===== config.mk =====
export PLATFORM = asap7
export DESIGN_NAME = ex_muldiv_unit_flat
export DESIGN_NICKNAME = d
export VERILOG_FILES = /design/src/rtl/ex_muldiv_unit_pkg.sv /design/src/rtl/ex_muldiv_unit_if.sv /design/src/rtl/ex_muldiv_unit_sign_fix.sv /design/src/rtl/ex_muldiv_unit.sv /design/src/flat_wrapper.sv
export SDC_FILE = /design/constraint.sdc
export NUM_CORES = 1
export LEC_CHECK = 0
export ABC_AREA = 0
export BUFFER_PORTS_ARGS = -buffer_cell BUFx2_ASAP7_75t_R
export CORE_UTILIZATION = 40
export CORNER = BC
export DETAILED_ROUTE_END_ITERATION = 8
export PLACE_DENSITY = 0.67
export RECOVER_POWER = 100
export SYNTH_ARGS = -nofsm -noshare
export SYNTH_HDL_FRONTEND = slang
export SYNTH_SLANG_ARGS = --single-unit

===== constraint.sdc =====
# times in ps, capacitances in fF
create_clock -name clk -period 1009 [get_ports clk]
set_input_delay 201.8 -clock clk [delete_from_list [all_inputs] [get_ports clk]]
set_output_delay 201.8 -clock clk [all_outputs]
set_load 1 [all_outputs]

===== src/rtl/ex_muldiv_unit_pkg.sv =====
`default_nettype none
// ============================================================================
//  Module      : ex_muldiv_unit_pkg
//  Description : Shared encodings, state type and constants for the EX-stage
//                RV32M multiply/divide unit.
//  Revision    : 1.0 - initial release
// ============================================================================
package ex_muldiv_unit_pkg;

    // M-extension func3 encodings
    localparam logic [2:0] c_F3_MUL    = 3'b000;
    localparam logic [2:0] c_F3_MULH   = 3'b001;
    localparam logic [2:0] c_F3_MULHSU = 3'b010;
    localparam logic [2:0] c_F3_MULHU  = 3'b011;
    localparam logic [2:0] c_F3_DIV    = 3'b100;
    localparam logic [2:0] c_F3_DIVU   = 3'b101;
    localparam logic [2:0] c_F3_REM    = 3'b110;
    localparam logic [2:0] c_F3_REMU   = 3'b111;

    // Major opcode of register-register ALU instructions (M-ext shares it)
    localparam logic [4:0] c_OP = 5'b01100;

    // Special divide results
    localparam logic [31:0] c_ALL_ONES = 32'hFFFF_FFFF;
    localparam logic [31:0] c_INT_MIN  = 32'h8000_0000;

    typedef enum logic [1:0] {
        IDLE = 2'd0,
        BUSY = 2'd1,
        DONE = 2'd2
    } state_t;

    // rs1 is treated as signed for MULH, MULHSU, DIV and REM
    function automatic logic src_a_signed(input logic [2:0] f3);
        return (f3 == c_F3_MULH) || (f3 == c_F3_MULHSU) ||
               (f3 == c_F3_DIV)  || (f3 == c_F3_REM);
    endfunction

    // rs2 is treated as signed for MULH, DIV and REM
    function automatic logic src_b_signed(input logic [2:0] f3);
        return (f3 == c_F3_MULH) || (f3 == c_F3_DIV) || (f3 == c_F3_REM);
    endfunction

endpackage
`default_nettype wire


===== src/rtl/ex_muldiv_unit_if.sv =====
`default_nettype none
// ============================================================================
//  Module      : ex_muldiv_unit_if
//  Description : EX-stage request/response bundle between the pipeline
//                control (master) and the multiply/divide unit (slave).
//  Revision    : 1.0 - initial release
// ============================================================================
interface ex_muldiv_unit_if #(
    parameter int WIDTH = 32
) ();
    logic             start;
    logic             flush;
    logic             hold;
    logic [2:0]       func3;
    logic [WIDTH-1:0] op_a;
    logic [WIDTH-1:0] op_b;
    logic             stall_req;
    logic             busy;
    logic             done;
    logic [WIDTH-1:0] result;

    modport master (
        output start, flush, hold, func3, op_a, op_b,
        input  stall_req, busy, done, result
    );

    modport slave (
        input  start, flush, hold, func3, op_a, op_b,
        output stall_req, busy, done, result
    );
endinterface
`default_nettype wire


===== src/rtl/ex_muldiv_unit_sign_fix.sv =====
`default_nettype none
// ============================================================================
//  Module      : muldiv_sign_fix
//  Description : Sign correction of the unsigned engine result and selection
//                of the architectural word (product low/high, quotient,
//                remainder).
//  Revision    : 1.0 - initial release
// ============================================================================
module muldiv_sign_fix
    import ex_muldiv_unit_pkg::*;
#(
    parameter int WIDTH = 32
) (
    input  wire logic [2*WIDTH-1:0] i_acc,
    input  wire logic [2:0]         i_func3,
    input  wire logic               i_neg_a,
    input  wire logic               i_neg_b,
    output logic      [WIDTH-1:0]   o_result
);

    logic [2*WIDTH-1:0] w_prod_fix;
    logic [WIDTH-1:0]   w_quot_fix;
    logic [WIDTH-1:0]   w_rem_fix;
    logic               w_neg_res;

    // Product and quotient are negative when the operand signs differ;
    // the remainder follows the dividend.
    always_comb begin
        w_neg_res  = i_neg_a ^ i_neg_b;
        w_prod_fix = w_neg_res ? -i_acc : i_acc;
        w_quot_fix = w_neg_res ? -i_acc[WIDTH-1:0] : i_acc[WIDTH-1:0];
        w_rem_fix  = i_neg_a ? -i_acc[2*WIDTH-1:WIDTH] : i_acc[2*WIDTH-1:WIDTH];
    end

    // Pick the word the instruction writes back
    always_comb begin
        o_result = '0;
        unique case (i_func3)
            c_F3_MUL:                        o_result = w_prod_fix[WIDTH-1:0];
            c_F3_MULH, c_F3_MULHSU,
            c_F3_MULHU:                      o_result = w_prod_fix[2*WIDTH-1:WIDTH];
            c_F3_DIV, c_F3_DIVU:             o_result = w_quot_fix;
            default:                         o_result = w_rem_fix;
        endcase
    end

endmodule
`default_nettype wire


===== src/rtl/ex_muldiv_unit.sv =====
`default_nettype none
// ============================================================================
//  Module      : ex_muldiv_unit
//  Description : Iterative radix-2 RV32M multiply/divide unit for the EX
//                stage. Stalls the front of the pipeline while iterating and
//                presents the rd value for one or more DONE cycles.
//  Revision    : 1.0 - initial release
// ============================================================================
module ex_muldiv_unit
    import ex_muldiv_unit_pkg::*;
#(
    parameter int WIDTH = 32
) (
    input  wire logic       clk,
    input  wire logic       rst,
    ex_muldiv_unit_if.slave bus
);

    localparam int                c_CW   = $clog2(WIDTH);
    localparam logic [c_CW-1:0]   c_LAST = c_CW'(WIDTH - 1);

    state_t               r_state;
    state_t               w_state_next;
    logic [c_CW-1:0]      r_count;
    logic [2*WIDTH-1:0]   r_acc;
    logic [WIDTH-1:0]     r_opd;
    logic [WIDTH-1:0]     r_result;
    logic [2:0]           r_func3;
    logic                 r_neg_a;
    logic                 r_neg_b;

    logic                 w_stall;
    logic                 w_busy;
    logic                 w_done;
    logic                 w_accept;
    logic                 w_neg_a_in;
    logic                 w_neg_b_in;
    logic [WIDTH-1:0]     w_abs_a;
    logic [WIDTH-1:0]     w_abs_b;
    logic                 w_is_div;
    logic                 w_div_zero;
    logic                 w_div_ovf;
    logic                 w_special;
    logic [WIDTH-1:0]     w_special_res;
    logic [WIDTH:0]       w_add;
    logic [2*WIDTH-1:0]   w_mul_next;
    logic [WIDTH:0]       w_diff;
    logic [2*WIDTH-1:0]   w_div_next;
    logic [2*WIDTH-1:0]   w_acc_next;
    logic [WIDTH-1:0]     w_fix_result;

    assign w_accept = (r_state == IDLE) && bus.start && !bus.flush;

    // Operand decode at issue: sign flags, magnitudes and divide special cases
    always_comb begin
        w_neg_a_in    = src_a_signed(bus.func3) && bus.op_a[WIDTH-1];
        w_neg_b_in    = src_b_signed(bus.func3) && bus.op_b[WIDTH-1];
        w_abs_a       = w_neg_a_in ? -bus.op_a : bus.op_a;
        w_abs_b       = w_neg_b_in ? -bus.op_b : bus.op_b;
        w_is_div      = bus.func3[2];
        w_div_zero    = w_is_div && (bus.op_b == '0);
        w_div_ovf     = ((bus.func3 == c_F3_DIV) || (bus.func3 == c_F3_REM)) &&
                        (bus.op_a == c_INT_MIN) && (bus.op_b == c_ALL_ONES);
        w_special     = w_div_zero || w_div_ovf;
        w_special_res = '0;
        if (w_div_zero)
            w_special_res = bus.func3[1] ? bus.op_a : c_ALL_ONES;
        else if (w_div_ovf)
            w_special_res = bus.func3[1] ? '0 : c_INT_MIN;
    end

    // One engine step: shift-add for multiply, restoring shift-subtract for divide
    always_comb begin
        w_add      = {1'b0, r_acc[2*WIDTH-1:WIDTH]} + (r_acc[0] ? {1'b0, r_opd} : '0);
        w_mul_next = {w_add, r_acc[WIDTH-1:1]};
        w_diff     = r_acc[2*WIDTH-1:WIDTH-1] - {1'b0, r_opd};
        w_div_next = w_diff[WIDTH] ? {r_acc[2*WIDTH-2:0], 1'b0}
                                   : {w_diff[WIDTH-1:0], r_acc[WIDTH-2:0], 1'b1};
        w_acc_next = r_func3[2] ? w_div_next : w_mul_next;
    end

    muldiv_sign_fix #(
        .WIDTH (WIDTH)
    ) u_sign_fix (
        .i_acc    (w_acc_next),
        .i_func3  (r_func3),
        .i_neg_a  (r_neg_a),
        .i_neg_b  (r_neg_b),
        .o_result (w_fix_result)
    );

    // State register
    always_ff @(posedge clk or negedge rst) begin
        if (!rst)
            r_state <= IDLE;
        else
            r_state <= w_state_next;
    end

    // Next-state and stall/status outputs; flush overrides everything
    always_comb begin
        w_state_next = r_state;
        w_stall      = 1'b0;
        w_busy       = 1'b0;
        w_done       = 1'b0;
        unique case (r_state)
            IDLE: begin
                if (bus.start && !bus.flush) begin
                    w_stall      = 1'b1;
                    w_state_next = w_special ? DONE : BUSY;
                end
            end
            BUSY: begin
                w_busy  = 1'b1;
                w_stall = !bus.flush;
                if (r_count == c_LAST)
                    w_state_next = DONE;
            end
            DONE: begin
                w_done = 1'b1;
                if (!bus.hold)
                    w_state_next = IDLE;
            end
            default: w_state_next = IDLE;
        endcase
        if (bus.flush)
            w_state_next = IDLE;
    end

    // Operand latch, iteration and result capture
    always_ff @(posedge clk or negedge rst) begin
        if (!rst) begin
            r_count  <= '0;
            r_acc    <= '0;
            r_opd    <= '0;
            r_result <= '0;
            r_func3  <= '0;
            r_neg_a  <= 1'b0;
            r_neg_b  <= 1'b0;
        end else if (w_accept) begin
            r_func3 <= bus.func3;
            r_neg_a <= w_neg_a_in;
            r_neg_b <= w_neg_b_in;
            r_count <= '0;
            r_acc   <= w_is_div ? {{WIDTH{1'b0}}, w_abs_a} : {{WIDTH{1'b0}}, w_abs_b};
            r_opd   <= w_is_div ? w_abs_b : w_abs_a;
            if (w_special)
                r_result <= w_special_res;
        end else if ((r_state == BUSY) && !bus.flush) begin
            r_acc   <= w_acc_next;
            r_count <= r_count + 1'b1;
            if (r_count == c_LAST)
                r_result <= w_fix_result;
        end
    end

    assign bus.stall_req = w_stall;
    assign bus.busy      = w_busy;
    assign bus.done      = w_done;
    assign bus.result    = r_result;

endmodule
`default_nettype wire


===== src/flat_wrapper.sv =====
// flat-port wrapper written by rule: the top's interface ports become plain ports
module ex_muldiv_unit_flat import ex_muldiv_unit_pkg::*;
#(
    parameter int WIDTH = 32
)
  (clk, rst, bus_start, bus_flush, bus_hold, bus_func3, bus_op_a, bus_op_b, bus_stall_req, bus_busy, bus_done, bus_result);
  ex_muldiv_unit_if #(.WIDTH(WIDTH)) bus_i ();
  input  wire logic clk;
  input  wire logic rst;
  input wire logic [$bits(bus_i.start)-1:0] bus_start;
  input wire logic [$bits(bus_i.flush)-1:0] bus_flush;
  input wire logic [$bits(bus_i.hold)-1:0] bus_hold;
  input wire logic [$bits(bus_i.func3)-1:0] bus_func3;
  input wire logic [$bits(bus_i.op_a)-1:0] bus_op_a;
  input wire logic [$bits(bus_i.op_b)-1:0] bus_op_b;
  output wire logic [$bits(bus_i.stall_req)-1:0] bus_stall_req;
  output wire logic [$bits(bus_i.busy)-1:0] bus_busy;
  output wire logic [$bits(bus_i.done)-1:0] bus_done;
  output wire logic [$bits(bus_i.result)-1:0] bus_result;
  assign bus_i.start = bus_start;
  assign bus_i.flush = bus_flush;
  assign bus_i.hold = bus_hold;
  assign bus_i.func3 = bus_func3;
  assign bus_i.op_a = bus_op_a;
  assign bus_i.op_b = bus_op_b;
  assign bus_stall_req = bus_i.stall_req;
  assign bus_busy = bus_i.busy;
  assign bus_done = bus_i.done;
  assign bus_result = bus_i.result;
  ex_muldiv_unit #(.WIDTH(WIDTH)) u_core (.clk(clk), .rst(rst), .bus(bus_i));
endmodule

==> summary.md, run 1 <==
| Metric | Value |
|---|---|
| Status | finished, violations left |
| Failing checks | slew limit |
| Number of buffers and inverters on the critical path | 1 |
| Relative slew slack | -2.49% |
| Delay of the slowest critical-path stage | 87 ps |
| Top cells by area, synth | DFFASRHQNx1 (18%), XNOR2x2 (13%), AO21x1 (7.7%), OA21x2 (6.3%), AND2x2 (5.9%) |
| Sw Share | 44.9% |
| MaxCap Viol Count | 0 |
| Main flop type after synthesis | DFFASRHQNx1 |
| Async set-reset flop share out of synthesis | 100% |
| Fmax | between 1 and 1.5 GHz |
| Die Height | 29.0 um |
| Hold Crit Class | flop to flop |
| Critical path peak fanout | 28 |
| Worst-Margin Slew | 328 ps |
| Worst Skew | 14.9 ps |
| Remaining Overflow, GRT | 0 |
| Switching power | 0.00119 W |
| # IOs | about 110 |
| Slew Viols, Final | 33 |
| Clock buffer depth | 2 |
| Total Nets Final | 2624 |
| Combinational power share | 72.8% |
| Ant diodes | 0 |
| Crit-path slowest cell | AO21x1 |
| Library cells used by synthesis | 42 |
| Crit-path leading delay family | simple AND/OR/NAND/NOR gates |
| Clock Root Buffer | BUFx8 |
| Clock Latency Late Sink | a little under 70 ps |
| Setup_tns | 0 ps |
| GPL Wtd Cong | 0.644 |
| FILL cells | 3681 |
| Share of post-route cells with drive strength above 1 | 42.1% |
| Global-route wire length before repair | 12.8 mm |
| Internal power | 0.00146 W |
| Initial Utilization | 40.5% |
| Sequential share of power | between 10% and 20% |
| # setup viols final | 0 |
| Syn Inst Count | 2474 |
| Tot GR Track Use | 12.3% |
| PnR worst setup slack | 291 ps |
| Period minus WS final | approximately 720 ps |
| CTS Buf Count | 17 |
| Clock power frac | 10.8% |
| Leading cell type in the layout, fill and taps excluded | AO21x1 |
| Critical path type | input port to flop |
| Critical Path AT | 766 ps |
| Post-CTS Setup Inserts | 0 |
| Mapped Area | 292 um2 |
| Register area share after synthesis | 18.2% |
| Drt first pass iters | 6 |
| Cell Rows | 99 |
| CP Data Required Time | 1057 ps |
| FF+latch area | 53.1 um2 |
| DIE AREA | 841 um2 |
| Worst Setup End Kind | flop |
| Clock sinks | 140 |
| Antenna Nets Post-Route | 0 |
| Fin. Hold Viols | 0 |
| Avg Synthesized Cell Area | 0.118 um2 |
| Htree depth | 4 |
| Via/cell ratio | about 9 |
| Most frequent cells in the layout | AO21x1 (256), XNOR2x2 (233), AND2x2 (197), OA21x2 (180), INVx1 (160) |
| Clk slew on worst S/H paths | ~12 ps |
| TritonCTS clock tree | done |
| Pre-CTS setup slack | 239 ps |
| Final period util | 71.2% |
| Largest net degree at the start of global routing | about 100 |
| Leakage power | 197 nW |
| Remaining DRCs | 0 |
| Crit path launch type | input port |
| First DRT Iteration DRCs | 624 |
| Flops & latches, synth | 140 |
| Die Span X | 29.0 um |
| CP cell instances | BUFx2 > OR5x1 > OR3x1 > OR3x1 > OR3x1 > OR4x1 > OR3x1 > OR2x2 > OR3x1 > OR3x1 > OR2x2 > OR4x1 > NOR2x1 > AND3x1 > AOI21x1 > AO21x1 > NAND2x1 > OA31x2 |
| DR vias | 25300 |
| Number of hold buffers added after CTS | 0 |
| CTS resizes | 0 |
| Synth top area share | 18.2% |
| RSZ-0062 raised after global routing | no |
| Placed wire-length estimate | 6.75 mm |
| Placed cell count | ~2800 |
| Area of the multi-input gates | 217 um2 |
| Port bufs | 106 |
| Total routed wirelength | between 8 and 9 mm |
| Synth area leader | DFFASRHQNx1 |
| Area Growth Syn to Fin | 5.18% |
| Most used cell, CP | OR3x1 |
| Fin cells | 2811 |
| Pwr/cell area | 8620 nW/um2 |
| Worst vdd ir | 2.31 mV |
| Number of global-route vias before repair | ~22000 |
| Ys Warns | 1 |
| WL/cell | roughly 3.1 um |
| Core area | between 700 and 800 um2 |
## layout make-up
| cell class | count | area share [%] |
|---|---|---|
| Clock buffer | 19 | 1.84 |
| Clock inverter | 13 | 0.618 |
| Inverter | 161 | 2.30 |
| Timing Repair Buffer | 118 | 2.94 |
| Tie cell | 140 | 2.00 |
| Tap cell | 248 | 2.36 |
| Sequential cell | 140 | 17.3 |
| Multi-Input combinational cell | 1972 | 70.7 |
## metal layers
metal  track usage (%)  routed length (um)
M2                27.7                2960
M3                25.8                4490
M4                3.50                1140
M5                2.65                 250
M7                   0                   2
M6                   0                   0
## worst paths after layout
kind | startpoint | endpoint | slack, ps | cells after the start
min in group asynchronous | rst | u_core.r_opd[5] | 192 | 1
setup reg to reg | u_core.r_acc[41] | u_core.bus.result[5] | 366 | 17
max in group asynchronous | rst | u_core.r_opd[26] | 605 | 2
setup / recovery | bus_op_b[0] | u_core.bus.result[14] | 291 | 18
hold reg to reg | u_core.bus.result[22] | u_core.bus.result[22] | 40 | 1
hold / removal | u_core.bus.result[22] | u_core.bus.result[22] | 40 | 1
## cell families after synthesis
kind of cell | Yosys count | synth area share [%]
flip-flops | 140 | 18.2
XOR/XNOR | 279 | 15.3
AO/OA/AOI/OAI | 807 | 30.6
buffers and inverters | 361 | 7.48
other | 1 | 0.0150
adder cells (fa/ha/maj) | 37 | 1.71
AND/OR/NAND/NOR | 849 | 26.7
## cell usage after synthesis, types with 24 or more instances
cell type,count
AND2x2,197
INVx1,161
DFFASRHQNx1,140
NOR2x1,78
OR4x1,46
OAI21x1,26
NAND2x1,125
AND3x1,121
BUFx2,195
XOR2x2,46
AND4x1,44
XNOR2x2,233
AO32x1,24
OA211x2,117
AOI21x1,72
OR2x2,73
OR3x1,112
AO21x1,256
OA21x2,180
MAJx2,35
## sequential cells by signal, indices dropped and copies added, names as in the netlist
| register | flops |
|---|---|
| u_core.bus.result | 32 |
| u_core.r_state | 2 |
| u_core.r_opd | 32 |
| u_core.r_func3 | 3 |
| u_core.r_acc | 64 |
| u_core.r_neg_a | 1 |
| u_core.r_count | 5 |
| u_core.r_neg_b | 1 |
## metrics by stage
step,util [%],power [W],hold slack [ps],area (um2)
final,42.6,0.00265,39.9,307
after global routing,42.6,0.00271,40.6,307
after CTS,42.6,0.00262,40.2,307
after detailed placement,41.5,0.00233,39.3,299
after global placement,41.5,0.00232,38.7,299
after floorplan,-,0.00210,37.1,298
## worst register-to-register path, stage delays in order, from the launching register on
cell and delay (ps):
DFFASRHQNx1 78, INVx1 36, OA211x2 41, AO21x1 17, OR3x1 30, OR2x2 28, AOI21x1 41, OA21x2 55
XNOR2x2 58, AO21x1 41, AND4x1 43, AND3x1 40, AO21x1 31, OA21x2 20, XNOR2x2 25, OA21x2 19
OA211x2 24, AOI21x1 10
## power groups by stage
stage / Clock (W) / Sequential, W / Combinational, W
3_3_place_gp: 0 / 0.000434 / 0.00188
6_report: 0.000286 / 0.000435 / 0.00193
3_5_place_dp: 0 / 0.000436 / 0.00189
2_1_floorplan: 0 / 0.000333 / 0.00177
4_1_cts: 0.000287 / 0.000432 / 0.00190
5_1_grt: 0.000295 / 0.000440 / 0.00198
No activity file was read; power rests on OpenSTA's default activity.
==> inputs of run 2 (changes only) <==
--- a/config.mk
+++ b/config.mk
@@ -5,7 +5,7 @@
 export SDC_FILE = /design/constraint.sdc
 export NUM_CORES = 1
 export LEC_CHECK = 0
-export ABC_AREA = 0
+export ABC_AREA = 1
 export BUFFER_PORTS_ARGS = -buffer_cell BUFx2_ASAP7_75t_R
 export CORE_UTILIZATION = 40
 export CORNER = BC
==> constraint.sdc (replaced) <==
# times in ps, capacitances in fF
create_clock -name clk -period 720 [get_ports clk]
set_input_delay 144 -clock clk [delete_from_list [all_inputs] [get_ports clk]]
set_output_delay 144 -clock clk [all_outputs]
set_load 1 [all_outputs]
==> summary.md, run 2 <==
| Metric | Value |
|---|---|
| DR WL M4 | 1.31 mm |
| Clock Latency Late Sink | 72 ps |
| Core area | 825 um2 |
| Sequential share of power | 13.0% |
| Library cells used by synthesis | 45 |
| Post-CTS Setup Inserts | 0 |
| Main flop type after synthesis | DFFASRHQNx1 |
| Critical Path AT | 681 ps |
| Synth top area share | roughly 16% |
| Pre-CTS setup slack | 150 ps |
| Ant diodes | 0 |
| RSZ-0062 raised after global routing | no |
| DR top layer | M6 |
| Max FFs per register | 64 |
| Worst Skew | 19.2 ps |
| Htree depth | 4 |
| Final period util | 88.8% |
| Clock buffer depth | 2 |
| Critical path type | flop to flop |
| DIE AREA | 954 um2 |
| Cell Rows | between 100 and 150 |
| # IOs | 107 |
| Async set-reset flop share out of synthesis | 100% |
| Remaining DRCs | 0 |
| Status | finished, violations left |
| Drt first pass iters | 5 |
| Share of post-route cells with drive strength above 1 | 22.2% |
| WL M2 | 3.60 mm |
| Clock Root Buffer | BUFx8 |
| Number of global-route vias before repair | roughly 24000 |
| Slew Viols, Final | around 190 |
| WL/cell | 2.98 um |
| Total routed wirelength | 10.2 mm |
| Internal power | 0.00207 W |
| Fmax | ~1.6 GHz |
| Tot GR Track Use | 12.6% |
| Remaining Overflow, GRT | 0 |
| Combinational power share | 78.3% |
| Die Span X | 30.9 um |
| Worst vdd ir | 4.14 mV |
| Global-route wire length before repair | 14.6 mm |
| CTS resizes | 0 |
| M3 Wirelength | 5.02 mm |
| TritonCTS clock tree | done |
| Period minus WS final | 640 ps |
| Hold Crit Class | flop to flop |
| PnR worst setup slack | 80.4 ps |
| Crit path launch type | flop |
| Relative slew slack | -46.7% |
| Placed wire-length estimate | 8.41 mm |
| Failing checks | capacitance limit, slew limit |
| CTS Buf Count | 17 |
| Leakage power | 211 nW |
| Die Height | 30.9 um |
| DR vias | 27700 |
| Fin. Hold Viols | 0 |
| Worst hold slack | around 40 ps |
| Critical path peak fanout | 34 |
| Number of hold buffers added after CTS | 0 |
| Clock sinks | 140 |
| Syn Inst Count | 3006 |
| FILL cells | 4459 |
| Most flops, register | u_core.r_acc |
| Setup_tns | 0 ps |
| MaxCap Viol Count | 4 |
| Most common cell in the synthesized netlist | NOR2x1 |
| Worst Setup End Kind | flop |
| Synth area leader | DFFASRHQNx1 |
| Ys Warns | 1 |
| Pwr/cell area | 13100 nW/um2 |
| Clock power frac | 8.7% |
| Top post-synthesis cells by count | NOR2x1 (406), NAND2x1 (396), INVx1 (383) |
| Top cells by area, synth | DFFASRHQNx1 (16%), AOI21x1 (12%), NOR2x1 (11%), NAND2x1 (10%), XOR2x2 (9.3%) |
| Avg Synthesized Cell Area | between 0.1 and 0.15 um2 |
| Sw Share | 55.2% |
| GPL Wtd Cong | 0.665 |
| Flops & latches, synth | 140 |
| Antenna Nets Post-Route | 0 |
| Most frequent cells in the layout | NOR2x1 (407), NAND2x1 (401), INVx1 (382), AOI21x1 (347), OAI21x1 (219) |
| Via/cell ratio | 8.08 |
| Mapped Area | 334 um2 |
| First DRT Iteration DRCs | 631 |
| Initial Utilization | slightly above 40% |
| Switching power | about 0.0025 W |
| # setup viols final | 0 |
| Largest net degree at the start of global routing | between 90 and 100 |
| Area Growth Syn to Fin | 5.55% |
| Total Nets Final | 3223 |
| Worst-Margin Slew | roughly 470 ps |
| Register area share after synthesis | 15.9% |
| Port bufs | 106 |
| Clk slew on worst S/H paths | between 10 and 15 ps |
| CP Data Required Time | between 700 and 800 ps |
| Leading cell type in the layout, fill and taps excluded | NOR2x1 |
[run 2: power groups by stage]
stage                     registers [W]  clock network [W]  logic [W]
after CTS                      0.000595           0.000401    0.00357
after floorplan                0.000507                  0    0.00320
after detailed placement       0.000600                  0    0.00356
final                          0.000600           0.000401    0.00362
after global routing           0.000607           0.000410    0.00373
after global placement         0.000601                  0    0.00356
[run 2: area by class of cell]
cell class              instances  area, um2  area share, %
multi-input cells            2333        252           71.5
flip-flops and latches        140       53.1           15.1
inverters                     391       17.2           4.89
repair buffers                126       9.55           2.71
well taps                     266       7.76           2.20
tie cells                     140       6.12           1.74
clock buffers                  20       5.79           1.64
clock inverters                12       1.05          0.298
[run 2: worst max-delay path, cell delays in order, from the launching register on]
cell and delay (ps):
DFFASRHQNx1 58, INVx1 25, NOR2x1 15, FAx1 27
INVx1 22, NOR2x1 12, OAI21x1 8, OAI21x1 17
NAND2x1 9, AOI21x1 13, OAI21x1 15, NAND2x1 128
BUFx3 56, AOI21x1 12, AOI21x1 23, NOR2x1 22
NAND2x2 21, NOR2x2 17, NAND2x1 22, OAI21x1 10
XOR2x2 26, AOI21x1 11, OAI21x1 15, AOI21x1 10
[run 2: logic make-up after synthesis]
| family | share of synthesized area, % |
|---|---|
| other | 0.0131 |
| buffers and inverters | 8.57 |
| AO/OA/AOI/OAI | 31.9 |
| flip-flops | 15.9 |
| adder cells (fa/ha/maj) | 0.122 |
| XOR/XNOR | 11.0 |
| AND/OR/NAND/NOR | 32.5 |
[run 2: through the flow]
| step | cell area (um2) | power, W | util, % | std cells |
|---|---|---|---|---|
| after floorplan | 340 | 0.00370 | - | 3145 |
| after global placement | 346 | 0.00416 | 41.9 | 3396 |
| after detailed placement | 346 | 0.00416 | 41.9 | 3396 |
| after CTS | 353 | 0.00457 | 42.8 | 3428 |
| after global routing | 352 | 0.00474 | 42.7 | 3428 |
| final | 352 | 0.00462 | 42.7 | 3428 |
[run 2: layer usage]
layer / vias up / GRT usage, %
M6: 0 / 0
M2: 15400 / 28.7
M4: 205 / 4.14
M5: 2 / 2.64
M3: 2100 / 25.8
M1: 9957 / -
M7: - / 0
[run 2: path summary, 6_finish.rpt]
path | depth (start not counted) | slack [ps] | end | startpoint
worst max-delay path | 23 | 80 | u_core.bus.result[24] | u_core.r_acc[31]
worst max register to register | 23 | 80 | u_core.bus.result[24] | u_core.r_acc[31]
min in group asynchronous | 1 | 102 | u_core.bus.result[10] | rst
max in group asynchronous | 2 | 399 | u_core.r_acc[54] | rst
worst min register to register | 1 | 40 | u_core.bus.result[6] | u_core.bus.result[6]
worst min-delay path | 1 | 40 | u_core.bus.result[6] | u_core.bus.result[6]
